--- src/rtl/lc3_mem_ctrl_pkg.sv ---
// Shared LC-3 memory-controller types: sequencer state encoding and the I/O window base.
package lc3Pkg;

    typedef enum logic [1:0] {
        MEM_IDLE,
        MEM_BUS,
        MEM_IO,
        MEM_RESP
    } MemCtrlStates;

    localparam logic [15:0] IO_BASE_ADDR = 16'hFE00;

endpackage

--- src/rtl/lc3_mem_ctrl_timer.sv ---
// Ack-wait watchdog for lc3_mem_ctrl: counts wait cycles and flags expiry at TIMEOUT-1.
// Compiled only with LC3_MEM_TIMEOUT_EN defined.
`ifdef LC3_MEM_TIMEOUT_EN
module lc3_mem_timer #(
    parameter int TIMEOUT = 64
) (
    input  logic clk,
    input  logic rst,
    input  logic clr,
    input  logic en,
    output logic expire
);

    localparam int CW = $clog2(TIMEOUT);

    logic [CW-1:0] count;

    assign expire = en && (count == CW'(TIMEOUT - 1));

    // Saturates at expiry; the sequencer leaves BUS/IO on that cycle anyway.
    always_ff @(posedge clk) begin
        if (rst || clr) begin
            count <= '0;
        end else if (en && !expire) begin
            count <= count + 1'b1;
        end
    end

endmodule
`endif

--- src/rtl/lc3_mem_ctrl.sv ---
// LC-3 memory-access sequencer: MAR/MDR level request -> bus or device-register req/ack, memRDY strobe.
// Optional ack watchdog enabled by LC3_MEM_TIMEOUT_EN (memERR stays 0 without it).
module lc3_mem_ctrl
    import lc3Pkg::*;
#(
    parameter int                ADDR_W  = 16,
    parameter int                DATA_W  = 16,
    parameter logic [ADDR_W-1:0] IO_BASE = ADDR_W'(IO_BASE_ADDR),
    parameter int                TIMEOUT = 64
) (
    input  logic              clk,
    input  logic              rst,
    input  logic              memEN,
    input  logic              memWE,
    input  logic [ADDR_W-1:0] addr,
    input  logic [DATA_W-1:0] wdata,
    output logic [DATA_W-1:0] rdata,
    output logic              memRDY,
    output logic              memERR,
    output logic              bus_req,
    output logic              bus_we,
    output logic [ADDR_W-1:0] bus_addr,
    output logic [DATA_W-1:0] bus_wdata,
    input  logic [DATA_W-1:0] bus_rdata,
    input  logic              bus_ack,
    output logic              io_req,
    output logic              io_we,
    output logic [ADDR_W-1:0] io_addr,
    output logic [DATA_W-1:0] io_wdata,
    input  logic [DATA_W-1:0] io_rdata,
    input  logic              io_ack
);

    MemCtrlStates      state;
    logic [ADDR_W-1:0] reqAddr;
    logic [DATA_W-1:0] reqWdata;
    logic              reqWe;
    logic              timeout;

`ifdef LC3_MEM_TIMEOUT_EN
    logic timerEn;

    assign timerEn = (state == MEM_BUS) || (state == MEM_IO);

    lc3_mem_timer #(
        .TIMEOUT(TIMEOUT)
    ) uTimer (
        .clk   (clk),
        .rst   (rst),
        .clr   (!timerEn),
        .en    (timerEn),
        .expire(timeout)
    );
`else
    logic unusedTimeout;

    assign unusedTimeout = (TIMEOUT >= 2);
    assign timeout       = 1'b0;
`endif

    // Address/data ports come only from the latched request, never from MAR/MDR directly.
    assign bus_addr  = reqAddr;
    assign bus_wdata = reqWdata;
    assign io_addr   = reqAddr;
    assign io_wdata  = reqWdata;

    always_ff @(posedge clk) begin
        if (rst) begin
            state    <= MEM_IDLE;
            reqAddr  <= '0;
            reqWdata <= '0;
            reqWe    <= 1'b0;
            rdata    <= '0;
            memRDY   <= 1'b0;
            memERR   <= 1'b0;
            bus_req  <= 1'b0;
            bus_we   <= 1'b0;
            io_req   <= 1'b0;
            io_we    <= 1'b0;
        end else begin
            memRDY <= 1'b0;
            memERR <= 1'b0;
            case (state)
                MEM_IDLE: begin
                    if (memEN) begin
                        reqAddr  <= addr;
                        reqWdata <= wdata;
                        reqWe    <= memWE;
                        if (addr >= IO_BASE) begin
                            state  <= MEM_IO;
                            io_req <= 1'b1;
                            io_we  <= memWE;
                        end else begin
                            state   <= MEM_BUS;
                            bus_req <= 1'b1;
                            bus_we  <= memWE;
                        end
                    end
                end
                MEM_BUS: begin
                    if (bus_ack || timeout) begin
                        state   <= MEM_RESP;
                        bus_req <= 1'b0;
                        bus_we  <= 1'b0;
                        memRDY  <= 1'b1;
                        memERR  <= timeout && !bus_ack;
                        if (!reqWe) rdata <= bus_ack ? bus_rdata : '0;
                    end
                end
                MEM_IO: begin
                    if (io_ack || timeout) begin
                        state  <= MEM_RESP;
                        io_req <= 1'b0;
                        io_we  <= 1'b0;
                        memRDY <= 1'b1;
                        memERR <= timeout && !io_ack;
                        if (!reqWe) rdata <= io_ack ? io_rdata : '0;
                    end
                end
                default: state <= MEM_IDLE;
            endcase
        end
    end

endmodule

--- config.mk ---
export PLATFORM = ihp-sg13g2
export DESIGN_NAME = lc3_mem_ctrl
export DESIGN_NICKNAME = d
export VERILOG_FILES = /design/src/rtl/lc3_mem_ctrl_pkg.sv /design/src/rtl/lc3_mem_ctrl_timer.sv /design/src/rtl/lc3_mem_ctrl.sv
export SDC_FILE = /design/constraint.sdc
export NUM_CORES = 1
export LEC_CHECK = 0
export BUFFER_PORTS_ARGS = -buffer_cell sg13g2_buf_2
export CAP_MARGIN = 5
export CELL_PAD_IN_SITES_DETAIL_PLACEMENT = 2
export CELL_PAD_IN_SITES_GLOBAL_PLACEMENT = 2
export CORE_MARGIN = 25
export CORE_UTILIZATION = 31
export DETAILED_ROUTE_END_ITERATION = 10
export PLACE_DENSITY_LB_ADDON = 0.3
export SLEW_MARGIN = 20
export SYNTH_ARGS = -nofsm -noshare
export SYNTH_HDL_FRONTEND = slang
export SYNTH_SLANG_ARGS = --single-unit
--- constraint.sdc ---
create_clock -name clk -period 3 [get_ports clk]
set_input_delay 0.45 -clock clk [delete_from_list [all_inputs] [get_ports clk]]
set_output_delay 0.45 -clock clk [all_outputs]
set_load 0.01 [all_outputs]
### Word-level counts from Yosys, hierarchy flattened

Cells that the tools add are included.

| storage, ports and cells | value |
|---|---|
| flip-flop bits (word level) | 56 |
| input port bits | 70 |
| output and inout bits | 86 |
| word-level logic and storage cells | 56 |

| cells by class | value |
|---|---|
| order comparisons | 1 |
| eq/ne operators | 9 |
| multiplexer cells | 27 |
| reduce and logical (&&, ||, !) cells | 9 |

Operators with widths:

| operator | number |
|---|---|
| two-way mux 16 bit | 4 |
| case mux 16 bit (2 select lines) | 1 |
| greater-or-equal comparator 16 bit (second input constant) | 1 |
| != test 2 bit (second input constant) | 7 |
| two-way mux 1 bit | 12 |
| case mux 1 bit (2 select lines) | 5 |
| two-way mux 2 bit | 4 |
| AND reduction 4 bit | 2 |
| case mux 2 bit (3 select lines) | 1 |
| nonzero test 2 bit | 3 |
| AND reduction 5 bit | 1 |
| AND reduction 3 bit | 1 |
| equality test 2 x 1 -> 1 bit (second input constant) | 1 |
| equality test 2 bit (second input constant) | 1 |
| zero test 2 bit | 1 |
| AND reduction 2 bit | 1 |

### Longest topological paths before layout

Gate-level depths: netlist (run 1).

| depth | value |
|---|---|
| word-level depth | 4 |
| gate-level depth with buffers | 8 |
| gate-level depth less buffers | 4 |

### Worst setup path after synthesis (run 1)

No wires, ideal clock.

| timing | value |
|---|---|
| path type | input-to-reg |
| start | input port io_ack |
| end | register rdata[0] |
| setup time | 129 ps |
| arrival time | 1042 ps |
| path slack | 1829 ps |
| stages on the path | 6 |
| buffers on the path | 2 |
| cells stage by stage | nand3b_1 -> a21o_1 -> buf_4 -> buf_8 -> nor2_1 -> nor3_2 |

| on the way | value |
|---|---|
| cells in the longest elaborated chain, start to end | 2 |

Ends and longest elaborated chain:

| item | line | text |
|---|---|---|
| start, declared | lc3_mem_ctrl.sv:31 | `input logic io_ack` |
| != test 2 bit (no source line) | - |  |
| AND reduction 5 bit (no source line) | - |  |
| end signal, assigned | lc3_mem_ctrl.sv:107 | `if (!reqWe) rdata <= bus_ack ? bus_rdata : '0;` |
| end signal, assigned | lc3_mem_ctrl.sv:117 | `if (!reqWe) rdata <= io_ack ? io_rdata : '0;` |
| end, declared | lc3_mem_ctrl.sv:17 | `output logic [DATA_W-1:0] rdata,` |

Every way passes these cells.
A chain may end at the register's enable or synchronous reset.

### Worst setup path in the final report (run 1)

| timing | value |
|---|---|
| start | register state[1] |
| end | register reqAddr[2], in the netlist bus_addr[2] |

| on the way | value |
|---|---|
| cells in the longest elaborated chain, start to end | 2 |

Ends and longest elaborated chain:

| item | line | text |
|---|---|---|
| start, declared | lc3_mem_ctrl.sv:34 | `MemCtrlStates state;` |
| start signal, assigned | lc3_mem_ctrl.sv:69 | `state <= MEM_IDLE;` |
| start signal, assigned | lc3_mem_ctrl.sv:90 | `state <= MEM_IO;` |
| start signal, assigned | lc3_mem_ctrl.sv:94 | `state <= MEM_BUS;` |
| zero test 2 bit | lc3_mem_ctrl.sv:83 | `case (state)` |
| AND reduction 2 bit (no source line) | - |  |
| end signal, assigned | lc3_mem_ctrl.sv:86 | `reqAddr <= addr;` |
| end, declared | lc3_mem_ctrl.sv:35 | `logic [ADDR_W-1:0] reqAddr;` |

Every way passes these cells.

==> Flow_metrics.wiki, run 1 <==
{| class="wikitable"
! Metric !! Value
|-
| Outcome || finished clean
|-
| Area used by sequential logic in the layout || 2740 um2
|-
| Internal power || 1290 uW
|-
| Data required, critical path || 3.11 ns
|-
| Least-Margin Pin Slew || 0.275 ns
|-
| Final net count || 572
|-
| IO Pins || 156
|-
| Number of pins with negative max-slew slack in the final report || 0
|-
| Buffers from clock root to sink, at most || 2
|-
| Count of endpoints failing setup in the final report || 0
|-
| Crit path capture type || flip-flop
|-
| Compound-cell area share of the yosys netlist || 8.83%
|-
| Accumulated negative setup slack || 0 ns
|-
| Floorplan die area || 31900 um2
|-
| PnR Total Power || between 1500 and 2000 uW
|-
| Total Wirelength || 14400 um
|-
| Routed Antenna Nets || 0
|-
| CP Data Arrival Time || 1.66 ns
|-
| Count of state elements after synthesis || 56
|-
| Root Buffer Master || sg13g2_buf_4
|-
| Slowest library cell on the worst path || sg13g2_dfrbpq_1
|-
| Worst slew slack as a fraction of its limit || about nine tenths
|-
| Count of maximum capacitance violations || 0
|-
| Critical path buffer and inverter count || 5
|-
| Worst-path clk slew || around 0.06 ns
|-
| Final critical-path required period || 1.54 ns
|-
| P per Cell Area || ~240 nW/um2
|-
| Routed wirelength normalized by instance count || 28.8 um
|-
| Clock skew after layout || 0.00671 ns
|-
| Post-CTS setup buffer count || 0
|-
| Via count of the first global-routing pass || 2867
|-
| Layout fillers || ~1100
|-
| Mux cell area share after synthesis || 5.67%
|-
| Final antenna diode count || 0
|-
| Static Leak || 0.589 uW
|-
| Synthesized instance count || 310
|-
| Post-synthesis area per instance || 16.5 um2
|-
| Estimated wirelength of the detail-placed design || approximately 12000 um
|-
| Share of total power in the clock network || 17.0%
|-
| Vias per inst || 4.85
|-
| Largest driver fanout on the critical path || 8
|-
| GRT Total Usage || 6.13%
|-
| Largest family of logic cells by synthesized area || simple AND/OR/NAND/NOR gates
|-
| Final hold viol count || 0
|-
| Iteration-0 DRC count of the detailed router || 106
|-
| Post-CTS Resized || 0
|-
| Area of combinational cells with multiple inputs || 1870 um2
|-
| Clk sink count || between 50 and 60
|-
| Clock latency on the worst-skew pair || 0.23 ns
|-
| Floorplan die height || 178 um
|-
| Area share of and/or/nand/nor cells after synthesis || about 22%
|-
| CTS tree || built
|-
| 1st-pass router iterations || 4
|-
| Die outline width || around 180 um
|-
| Seq/Total Area, Yosys || roughly 54%
|-
| Crit Path Category || flip-flop to flip-flop
|-
| Core footprint || between 15000 and 20000 um2
|-
| Count of distinct cell types in the synthesized netlist || 29
|-
| Placed insts || 491
|-
| Worst VDD drop || 4430 uV
|-
| Kind of path behind the tightest hold check || flip-flop to flip-flop
|-
| First-pass GRT wire length || 21200 um
|-
| Overflow after GRT || 0
|-
| Number of buffers added by the clock tree synthesis step || 9
|-
| Hold bufs inserted after CTS || 0
|-
| Fin crit share || between 50% and 60%
|-
| Synthesis-to-finish area growth || 31.8%
|-
| Number of max-fanout violations in the final report || 0
|-
| Setup repair after global routing missed its margin || false
|-
| Switching Fraction || 19.1%
|-
| Post-synthesis share of cell area spent on xor and xnor gates || 0%
|-
| Max stage delay on crit path || 0.21 ns
|-
| H-Tree Level Count || 3
|-
| Commonest register cell after synthesis || sg13g2_dfrbpq_1
|-
| Non-Filler Cell Area, Final || 6750 um2
|-
| Summed instance area of the synthesized netlist || between 5000 and 6000 um2
|-
| Kind of cell with the highest combined delay on the critical path || buffers and inverters
|-
| Number of synthesis warnings || 1
|-
| Placed cell areas || 6620 um2
|-
| Site row count || 33
|-
| Commonest non-fill, non-tap cell in the layout || sg13g2_buf_2
|-
| Sw Pwr || approximately 300 uW
|-
| Relative contribution of sequential cells to total power || between 60% and 70%
|-
| Fraction of final layout cells sized beyond drive strength 1 || 35.4%
|-
| Total via count in the routed design || approximately 2400
|-
| DRC violations left || 0
|-
| Number of standard cells in the final layout excluding fillers || 500
|-
| Effective utilization at floorplan || 32.1%
|-
| CP startpoint kind || flip-flop
|-
| Post-layout util || 42.4%
|-
| Port Buffer Count || ~150
|-
| Initial antenna violation count || 0
|-
| Peak clock frequency supported by timing || 647 MHz
|-
| Commonest non-fill, non-tap cells in the layout || sg13g2_buf_2, sg13g2_nand2_1, sg13g2_dfrbpq_1, sg13g2_tiehi, sg13g2_a21oi_1
|-
| Fraction of power consumed by combinational cells || between 10 and 15%
|-
| Largest net degree at the start of global routing || 9
|-
| Number of well taps || 0
|-
| Final RePlAce weighted congestion || 0.560
|-
| Library cell appearing most often on the critical path || sg13g2_buf_1
|-
| Critical Path, Cell by Cell || buf_1 -> nand2b_1 -> or2_2 -> buf_1 -> buf_1 -> buf_1 -> buf_1 -> nand2_1 -> a21oi_1
|}
cells by family (layout without fill, tap and decap cells):
logic type | after synthesis | after routing
AND/OR/NAND/NOR | 134 | 134
buffers and inverters | 55 | 190
other | 2 | 57
AO/OA/AOI/OAI | 47 | 47
multiplexers | 16 | 16
flip-flops | 56 | 56
worst register-to-register path, stage delays in order, from the launching register on:
cell	delay (ns)
sg13g2_dfrbpq_1	0.21
sg13g2_buf_1	0.14
sg13g2_nand2b_1	0.14
sg13g2_or2_2	0.14
sg13g2_buf_1	0.17
sg13g2_buf_1	0.17
sg13g2_buf_1	0.14
sg13g2_buf_1	0.16
sg13g2_nand2_1	0.08
sg13g2_a21oi_1	0.08
Yosys cell counts, types with 3 or more instances:
master            n  area share [%]
sg13g2_buf_8      4             1.8
sg13g2_a21oi_1   37             6.6
sg13g2_nand2_1   68             9.6
sg13g2_buf_2      8             1.4
sg13g2_nor3_2    10             3.2
sg13g2_mux2_1    16             5.7
sg13g2_nand2b_1   3            0.53
sg13g2_nor2_1    35             5.0
sg13g2_buf_1     40             5.7
sg13g2_o21ai_1    4            0.71
sg13g2_dfrbpq_1  56              54
sg13g2_nor3_1     6             1.1
sg13g2_nand3b_1   3            0.74
flip-flops by register name, summed over array words and instances (netlist names):
signal / flops
rdata: 16
io_req: 1
memRDY: 1
reqWe: 1
state: 2
bus_addr: 16
bus_we: 1
io_we: 1
bus_wdata: 16
bus_req: 1
metrics by stage:
step                setup WS (ns)  hold WS [ns]
floorplan                    1.83         0.296
finish                       1.46         0.315
global placement             1.38         0.295
global route                 1.29         0.342
detailed placement           1.30         0.307
CTS                          1.42         0.322
routing by layer:
layer   wire (um)  global-route usage, %  vias to the layer above
Metal3       6220                   9.50                        2
Metal4         46                      0                        0
Metal2       8140                   15.7                     1073
Metal5          0                      0                        -
Metal1          -                      -                     1352
power groups by stage:
stage          sequential (uW)  clock [uW]  combinational (uW)
2_1_floorplan             1110           0                 125
3_3_place_gp              1110           0                 228
3_5_place_dp              1110           0                 233
4_1_cts                   1090         289                 234
5_1_grt                   1100         318                 257
6_report                  1090         271                 228
worst paths after layout:
path / startpoint / endpoint / slack [ns] / depth (start not counted)
min reg2reg: bus_wdata[9] / bus_wdata[9] / 0.31 / 2
max reg2reg: state[1] / bus_addr[2] / 1.46 / 9
min: bus_wdata[9] / bus_wdata[9] / 0.31 / 2
max: state[1] / bus_addr[2] / 1.46 / 9
area by class of cell:
class / count / area share [%]
timing repair buffer: 180 / 23.5
sequential: 56 / 40.7
multi-input combinational: 197 / 27.7
inverter: 1 / 0.0807
clock buffer: 9 / 1.94
tie: 57 / 6.13
(Power assumes the default switching activity.)
==> inputs of run 2 (changes only) <==
Settings changed: CORE_UTILIZATION 31 to 28.
Clock period 3 ns to 1.5 ns, I/O delays scaled along.
==> run 2 against run 1 <==
  * Non-clock buffer count rose by 4
  * Clock-buffer cell count did not move
  * Final area rose by 0.51%
  * Global-route usage fell by 0.25 points
  * Largest cell class unchanged
  * Setup slack got worse by 1.2 ns
  * Critical endpoint is now rdata[7]
  * Critical path depth fell by 4
  * Maximum frequency rose by 29%
  * Sequential cell count did not move
==> Flow_metrics.wiki, run 2 (synthesized netlist as in run 1, its figures left out) <==
{| class="wikitable"
! Metric !! Value
|-
| Outcome || finished clean
|-
| Final critical-path required period || 1.20 ns (-0.350 ns)
|-
| Switching Fraction || 19.2% (+0.11 points)
|-
| Metal2 Wirelength || 8550 um (+5.0%)
|-
| Number of pins with negative max-slew slack in the final report || 0 (unchanged)
|-
| Synthesis-to-finish area growth || 32.5%
|-
| Final antenna diode count || 0 (unchanged)
|-
| Kind of path behind the tightest hold check || input port to flip-flop
|-
| 1st-pass router iterations || 4 (unchanged)
|-
| Number of well taps || 0 (unchanged)
|-
| Number of buffers added by the clock tree synthesis step || 9 (unchanged)
|-
| Static Leak || 0.700 uW (+19%)
|-
| Core footprint || 17800 um2 (+12%)
|-
| Setup repair after global routing missed its margin || false
|-
| Final net count || 576 (+0.70%)
|-
| Fraction of power consumed by combinational cells || 14.7% (+0.4 points)
|-
| Commonest non-fill, non-tap cells in the layout || sg13g2_buf_2, sg13g2_nand2_1, sg13g2_dfrbpq_1, sg13g2_tiehi, sg13g2_a21oi_1
|-
| Highest routing layer actually used || Metal4
|-
| Estimated wirelength of the detail-placed design || 13000 um (+5.0%)
|-
| Iteration-0 DRC count of the detailed router || 93 (-12%)
|-
| IO Pins || 156 (unchanged)
|-
| Worst slew slack as a fraction of its limit || 88.7% (-0.29 points)
|-
| Total via count in the routed design || 2456 (+1.2%)
|-
| Worst-path clk slew || 0.05 ns (about the same)
|-
| Share of total power in the clock network || 16.8% (-0.2 points)
|-
| Post-CTS setup buffer count || 0 (unchanged)
|-
| Area used by sequential logic in the layout || 2740 um2 (unchanged)
|-
| Sw Pwr || 614 uW (+100%)
|-
| Via count of the first global-routing pass || 2771 (-3.3%)
|-
| PnR Total Power || 3190 uW (+100%)
|-
| Die outline width || 185 um (+3.8%)
|-
| Metal4 wire len || 34 um (-26%)
|-
| H-Tree Level Count || 3 (unchanged)
|-
| Final hold viol count || 0 (unchanged)
|-
| Total Wirelength || 15000 um (+4.3%)
|-
| Clock skew after layout || 0.00573 ns (-0.000983 ns)
|-
| Commonest non-fill, non-tap cell in the layout || sg13g2_buf_2
|-
| Site row count || 35 (+6.1%)
|-
| Routed wirelength normalized by instance count || 29.8 um (+3.5%)
|-
| CTS tree || built
|-
| CP Data Arrival Time || 1.31 ns (-0.35 ns)
|-
| Vias per inst || 4.87 (+0.39%)
|-
| Post-CTS Resized || 0 (unchanged)
|-
| Least-Margin Pin Slew || 0.282 ns (+0.00737 ns)
|-
| Clk sink count || 56 (unchanged)
|-
| Overflow after GRT || 0 (unchanged)
|-
| Internal power || 2580 uW (+100%)
|-
| Fraction of final layout cells sized beyond drive strength 1 || 35.7% (+0.31 points)
|-
| Floorplan die area || 34300 um2 (+7.7%)
|-
| P per Cell Area || 471 nW/um2 (+100%)
|-
| Fin crit share || 79.7% (+28 points)
|-
| Amount of wire on Metal3 after detailed routing || 6450 um (+3.6%)
|-
| Count of endpoints failing setup in the final report || 0 (unchanged)
|-
| Largest driver fanout on the critical path || 7 (-1)
|-
| Number of max-fanout violations in the final report || 0 (unchanged)
|-
| Clock latency on the worst-skew pair || 0.23 ns (about the same)
|-
| Peak clock frequency supported by timing || 837 MHz (+29%)
|-
| Area of combinational cells with multiple inputs || 1870 um2 (unchanged)
|-
| Layout fillers || 1263 (+14%)
|-
| Effective utilization at floorplan || 28.8% (-3.4 points)
|-
| Floorplan die height || 185 um (+3.8%)
|-
| DRC violations left || 0 (unchanged)
|-
| Data required, critical path || 1.61 ns (-1.50 ns)
|-
| Root Buffer Master || sg13g2_buf_4
|-
| Port Buffer Count || 154 (unchanged)
|-
| Worst VDD drop || 4320 uV (-2.7%)
|-
| Hold bufs inserted after CTS || 0 (unchanged)
|-
| Count of maximum capacitance violations || 0 (unchanged)
|-
| First-pass GRT wire length || 21800 um (+2.6%)
|-
| Initial antenna violation count || 0 (unchanged)
|-
| Relative contribution of sequential cells to total power || 68.5% (about the same)
|-
| GRT Total Usage || 5.87% (-0.25 points)
|-
| Crit Path Category || flip-flop to flip-flop
|-
| Final RePlAce weighted congestion || 0.567 (+1.3%)
|-
| Largest net degree at the start of global routing || 9 (unchanged)
|-
| CP startpoint kind || flip-flop
|-
| Buffers from clock root to sink, at most || 2 (unchanged)
|-
| Accumulated negative setup slack || 0 ns (unchanged)
|-
| Crit path capture type || flip-flop
|-
| Routed Antenna Nets || 0 (unchanged)
|}
## run 2: through the flow
| stage | instance area (um2) | hold slack, ns | util (%) | cells | setup slack (ns) |
|---|---|---|---|---|---|
| global placement | 6650 | 0.300 | 37.4 | 495 | 0.337 |
| CTS | 6780 | 0.138 | 38.1 | 504 | 0.308 |
| detailed placement | 6650 | 0.305 | 37.4 | 495 | 0.280 |
| finish | 6780 | 0.158 | 38.1 | 504 | 0.305 |
| floorplan | 5520 | 0.296 | - | 365 | 0.501 |
| global route | 6780 | 0.129 | 38.1 | 504 | 0.177 |
## run 2: layer usage
| layer | global-route usage [%] | vias to the layer above |
|---|---|---|
| Metal4 | 0 | 0 |
| Metal2 | 15.3 | 1086 |
| Metal1 | - | 1362 |
| Metal5 | 0 | - |
| Metal3 | 8.92 | 8 |
## run 2: cell type report
class / instances / area share (%)
inverters: 1 / 0.0803
multi-input cells: 197 / 27.6
clock buffers: 9 / 1.93
tie cells: 57 / 6.10
flip-flops and latches: 56 / 40.4
repair buffers: 184 / 23.9
## run 2: worst paths after layout
path                                    from            to  slack [ns]  cells after the start
worst max-delay path                state[1]      rdata[7]        0.30                      5
worst min-delay path                wdata[9]  bus_wdata[9]        0.16                      3
worst max register to register      state[1]      rdata[7]        0.30                      5
worst min register to register  bus_wdata[2]  bus_wdata[2]        0.31                      2
## run 2: worst max-delay path: stages (launching register included)
cell	delay [ns]
sg13g2_dfrbpq_1	0.23
sg13g2_nand3b_1	0.28
sg13g2_a21o_1	0.23
sg13g2_buf_1	0.17
sg13g2_nor2_1	0.12
sg13g2_nor3_2	0.05
## run 2: power groups by stage
stage / Combinational [uW] / Sequential, uW / Clock (uW)
after floorplan: 249 / 2220 / 0
after global placement: 469 / 2210 / 0
after detailed placement: 480 / 2220 / 0
after CTS: 482 / 2190 / 568
after global routing: 527 / 2190 / 618
final: 471 / 2190 / 536
==> inputs of run 3 (changes only) <==
Clock period 1.5 ns to 1.15 ns, I/O delays scaled along.
==> run 3 against run 2 <==
  * Global-route usage grew 0.15 points
  * Hold slack lost 0.053 ns
  * Sequential cell count is the same
  * Routed wire length grew 1.9%
  * First-iteration DRC count shrank 12%
==> Flow_metrics.wiki, run 3 (synthesized netlist as in run 1, its figures left out) <==
{| class="wikitable"
! Metric !! Value
|-
| Number of standard cells in the final layout excluding fillers || 519 (+3.0%)
|-
| Final hold viol count || 0 (unchanged)
|-
| Total Wirelength || 15300 um (+1.9%)
|-
| Kind of path behind the tightest hold check || input port to flip-flop
|-
| Area of combinational cells with multiple inputs || 1880 um2 (+0.39%)
|-
| Share of total power in the clock network || 16.7% (about the same)
|-
| Site row count || 35 (unchanged)
|-
| Non-Filler Cell Area, Final || 6960 um2 (+2.6%)
|-
| Final antenna diode count || 0 (unchanged)
|-
| P per Cell Area || 603 nW/um2 (+28%)
|-
| Port Buffer Count || 154 (unchanged)
|-
| Data required, critical path || 1.26 ns (-0.35 ns)
|-
| IO Pins || 156 (unchanged)
|-
| Worst slew slack as a fraction of its limit || 89.7% (+0.93 points)
|-
| Kind of cell with the highest combined delay on the critical path || simple AND/OR/NAND/NOR gates
|-
| Floorplan die height || 185 um (unchanged)
|-
| Number of well taps || 0 (unchanged)
|-
| Metal2 Wirelength || 8740 um (+2.2%)
|-
| Clock skew after layout || 0.00563 ns (-0.000105 ns)
|-
| Effective utilization at floorplan || 28.8% (unchanged)
|-
| 1st-pass router iterations || 4 (unchanged)
|-
| Via count of the first global-routing pass || 2939 (+6.1%)
|-
| Synthesis-to-finish area growth || 36.0%
|-
| Accumulated negative setup slack || 0 ns (unchanged)
|-
| Slowest library cell on the worst path || sg13g2_dfrbpq_1
|-
| Post-layout util || 39.1% (+1.0 points)
|-
| Placed insts || 502 (+1.4%)
|-
| Area used by sequential logic in the layout || 2740 um2 (unchanged)
|-
| Final RePlAce weighted congestion || 0.569 (+0.35%)
|-
| CP startpoint kind || flip-flop
|-
| Metal4 wire len || 0 um (-100%)
|-
| Least-Margin Pin Slew || 0.259 ns (-0.0234 ns)
|-
| Hold bufs inserted after CTS || 0 (unchanged)
|-
| Largest driver fanout on the critical path || 7 (unchanged)
|-
| Count of maximum capacitance violations || 0 (unchanged)
|-
| H-Tree Level Count || 3 (unchanged)
|-
| Critical path buffer and inverter count || 1 (unchanged)
|-
| Relative contribution of sequential cells to total power || 67.9% (-0.6 points)
|-
| Max stage delay on crit path || 0.25 ns (-0.03 ns)
|-
| Worst VDD drop || 7560 uV (+75%)
|-
| Internal power || 3390 uW (+32%)
|-
| Commonest non-fill, non-tap cells in the layout || sg13g2_buf_2, sg13g2_nand2_1, sg13g2_dfrbpq_1, sg13g2_tiehi, sg13g2_a21oi_1
|-
| Layout fillers || 1283 (+1.6%)
|-
| Sw Pwr || 805 uW (+31%)
|-
| Crit Path Category || flip-flop to flip-flop
|-
| Final net count || 591 (+2.6%)
|-
| DRC violations left || 0 (unchanged)
|-
| Clock latency on the worst-skew pair || 0.23 ns (about the same)
|-
| Iteration-0 DRC count of the detailed router || 82 (-12%)
|-
| Vias per inst || 4.82 (-1.0%)
|-
| Routed wirelength normalized by instance count || 29.5 um (-1.0%)
|-
| Estimated wirelength of the detail-placed design || 13000 um (-0.28%)
|-
| Largest net degree at the start of global routing || 9 (unchanged)
|-
| Core footprint || 17800 um2 (unchanged)
|-
| GRT Total Usage || 6.02% (+0.15 points)
|-
| Fin crit share || 92.7% (+13 points)
|-
| Overflow after GRT || 0 (unchanged)
|-
| CP Data Arrival Time || 1.18 ns (-0.13 ns)
|-
| Outcome || finished clean
|-
| Count of endpoints failing setup in the final report || 0 (unchanged)
|-
| First-pass GRT wire length || 22400 um (+2.8%)
|-
| Worst-path clk slew || 0.05 ns (about the same)
|-
| Switching Fraction || 19.2% (-0.048 points)
|-
| Die outline width || 185 um (unchanged)
|-
| Final WS setup || 0.0836 ns (-0.221 ns)
|-
| Placed cell areas || 6750 um2 (+1.4%)
|-
| Static Leak || 0.684 uW (-2.3%)
|-
| Total via count in the routed design || 2503 (+1.9%)
|-
| Commonest non-fill, non-tap cell in the layout || sg13g2_buf_2
|-
| Number of max-fanout violations in the final report || 0 (unchanged)
|-
| Number of buffers added by the clock tree synthesis step || 9 (unchanged)
|-
| Initial antenna violation count || 0 (unchanged)
|-
| Clk sink count || 56 (unchanged)
|-
| Routed Antenna Nets || 0 (unchanged)
|-
| Amount of wire on Metal3 after detailed routing || 6580 um (+2.0%)
|-
| Floorplan die area || 34300 um2 (unchanged)
|-
| Crit path capture type || flip-flop
|-
| Critical Path, Cell by Cell || nand3b_1 -> a21o_2 -> buf_1 -> nor2_1 -> nor3_1
|-
| Fraction of final layout cells sized beyond drive strength 1 || 37.2% (+1.5 points)
|-
| Root Buffer Master || sg13g2_buf_4
|-
| Final critical-path required period || 1.07 ns (-0.129 ns)
|-
| Peak clock frequency supported by timing || 938 MHz (+12%)
|-
| Worst Setup Slack post-DPL || 0.00158 ns (-0.279 ns)
|-
| Buffers from clock root to sink, at most || 2 (unchanged)
|-
| Fraction of power consumed by combinational cells || 15.4% (+0.7 points)
|-
| CTS tree || built
|-
| Number of pins with negative max-slew slack in the final report || 0 (unchanged)
|}
[run 3: worst min-delay path: cells and delay by family]
family | cells | cell delay, ns
and+or+nand+nor | 1 | 0.03
buffers and inverters | 1 | 0.06
AOI/OAI and AO/OA | 1 | 0.05
[run 3: final timing paths]
kind                            cells after the start             to  slack, ns     startpoint
worst max-delay path                                5       rdata[9]       0.08       state[1]
worst min-delay path                                3    bus_addr[6]       0.11        addr[6]
worst max register to register                      5       rdata[9]       0.08       state[1]
worst min register to register                      2  bus_wdata[15]       0.32  bus_wdata[15]
[run 3: layer usage]
metal / vias to the layer above / GRT usage, % / share of wire, %
Metal5: - / 0 / 0
Metal4: 0 / 0 / 0
Metal3: 0 / 9.30 / 43
Metal2: 1111 / 15.5 / 57
Metal1: 1392 / - / -
[run 3: metrics by stage]
| stage | hold slack, ns | power (uW) |
|---|---|---|
| after global placement | 0.297 | 3520 |
| after detailed placement | 0.309 | 3530 |
| final | 0.106 | 4200 |
| after global routing | 0.0747 | 4400 |
| after CTS | 0.0875 | 4250 |
| after floorplan | 0.278 | 3220 |
[run 3: cell type report]
cell class	count	area share (%)
clock buffers	9	1.88
tie cells	57	5.94
repair buffers	199	25.7
multi-input cells	197	27.0
flip-flops and latches	56	39.4
inverters	1	0.0782
[run 3: power by group through the flow]
stage | logic, uW | registers [uW] | clock network [uW]
after floorplan | 325 | 2900 | 0
after global placement | 630 | 2890 | 0
after detailed placement | 643 | 2890 | 0
after CTS | 645 | 2850 | 754
after global routing | 723 | 2860 | 816
final | 646 | 2850 | 700
[run 3: what timing repair did]
action | CTS | global route
endpoints found under the setup margin | 0 | 39
resized for setup | 0 | 6
hold endpoints to repair | 0 | 0
setup buffers | 0 | 8
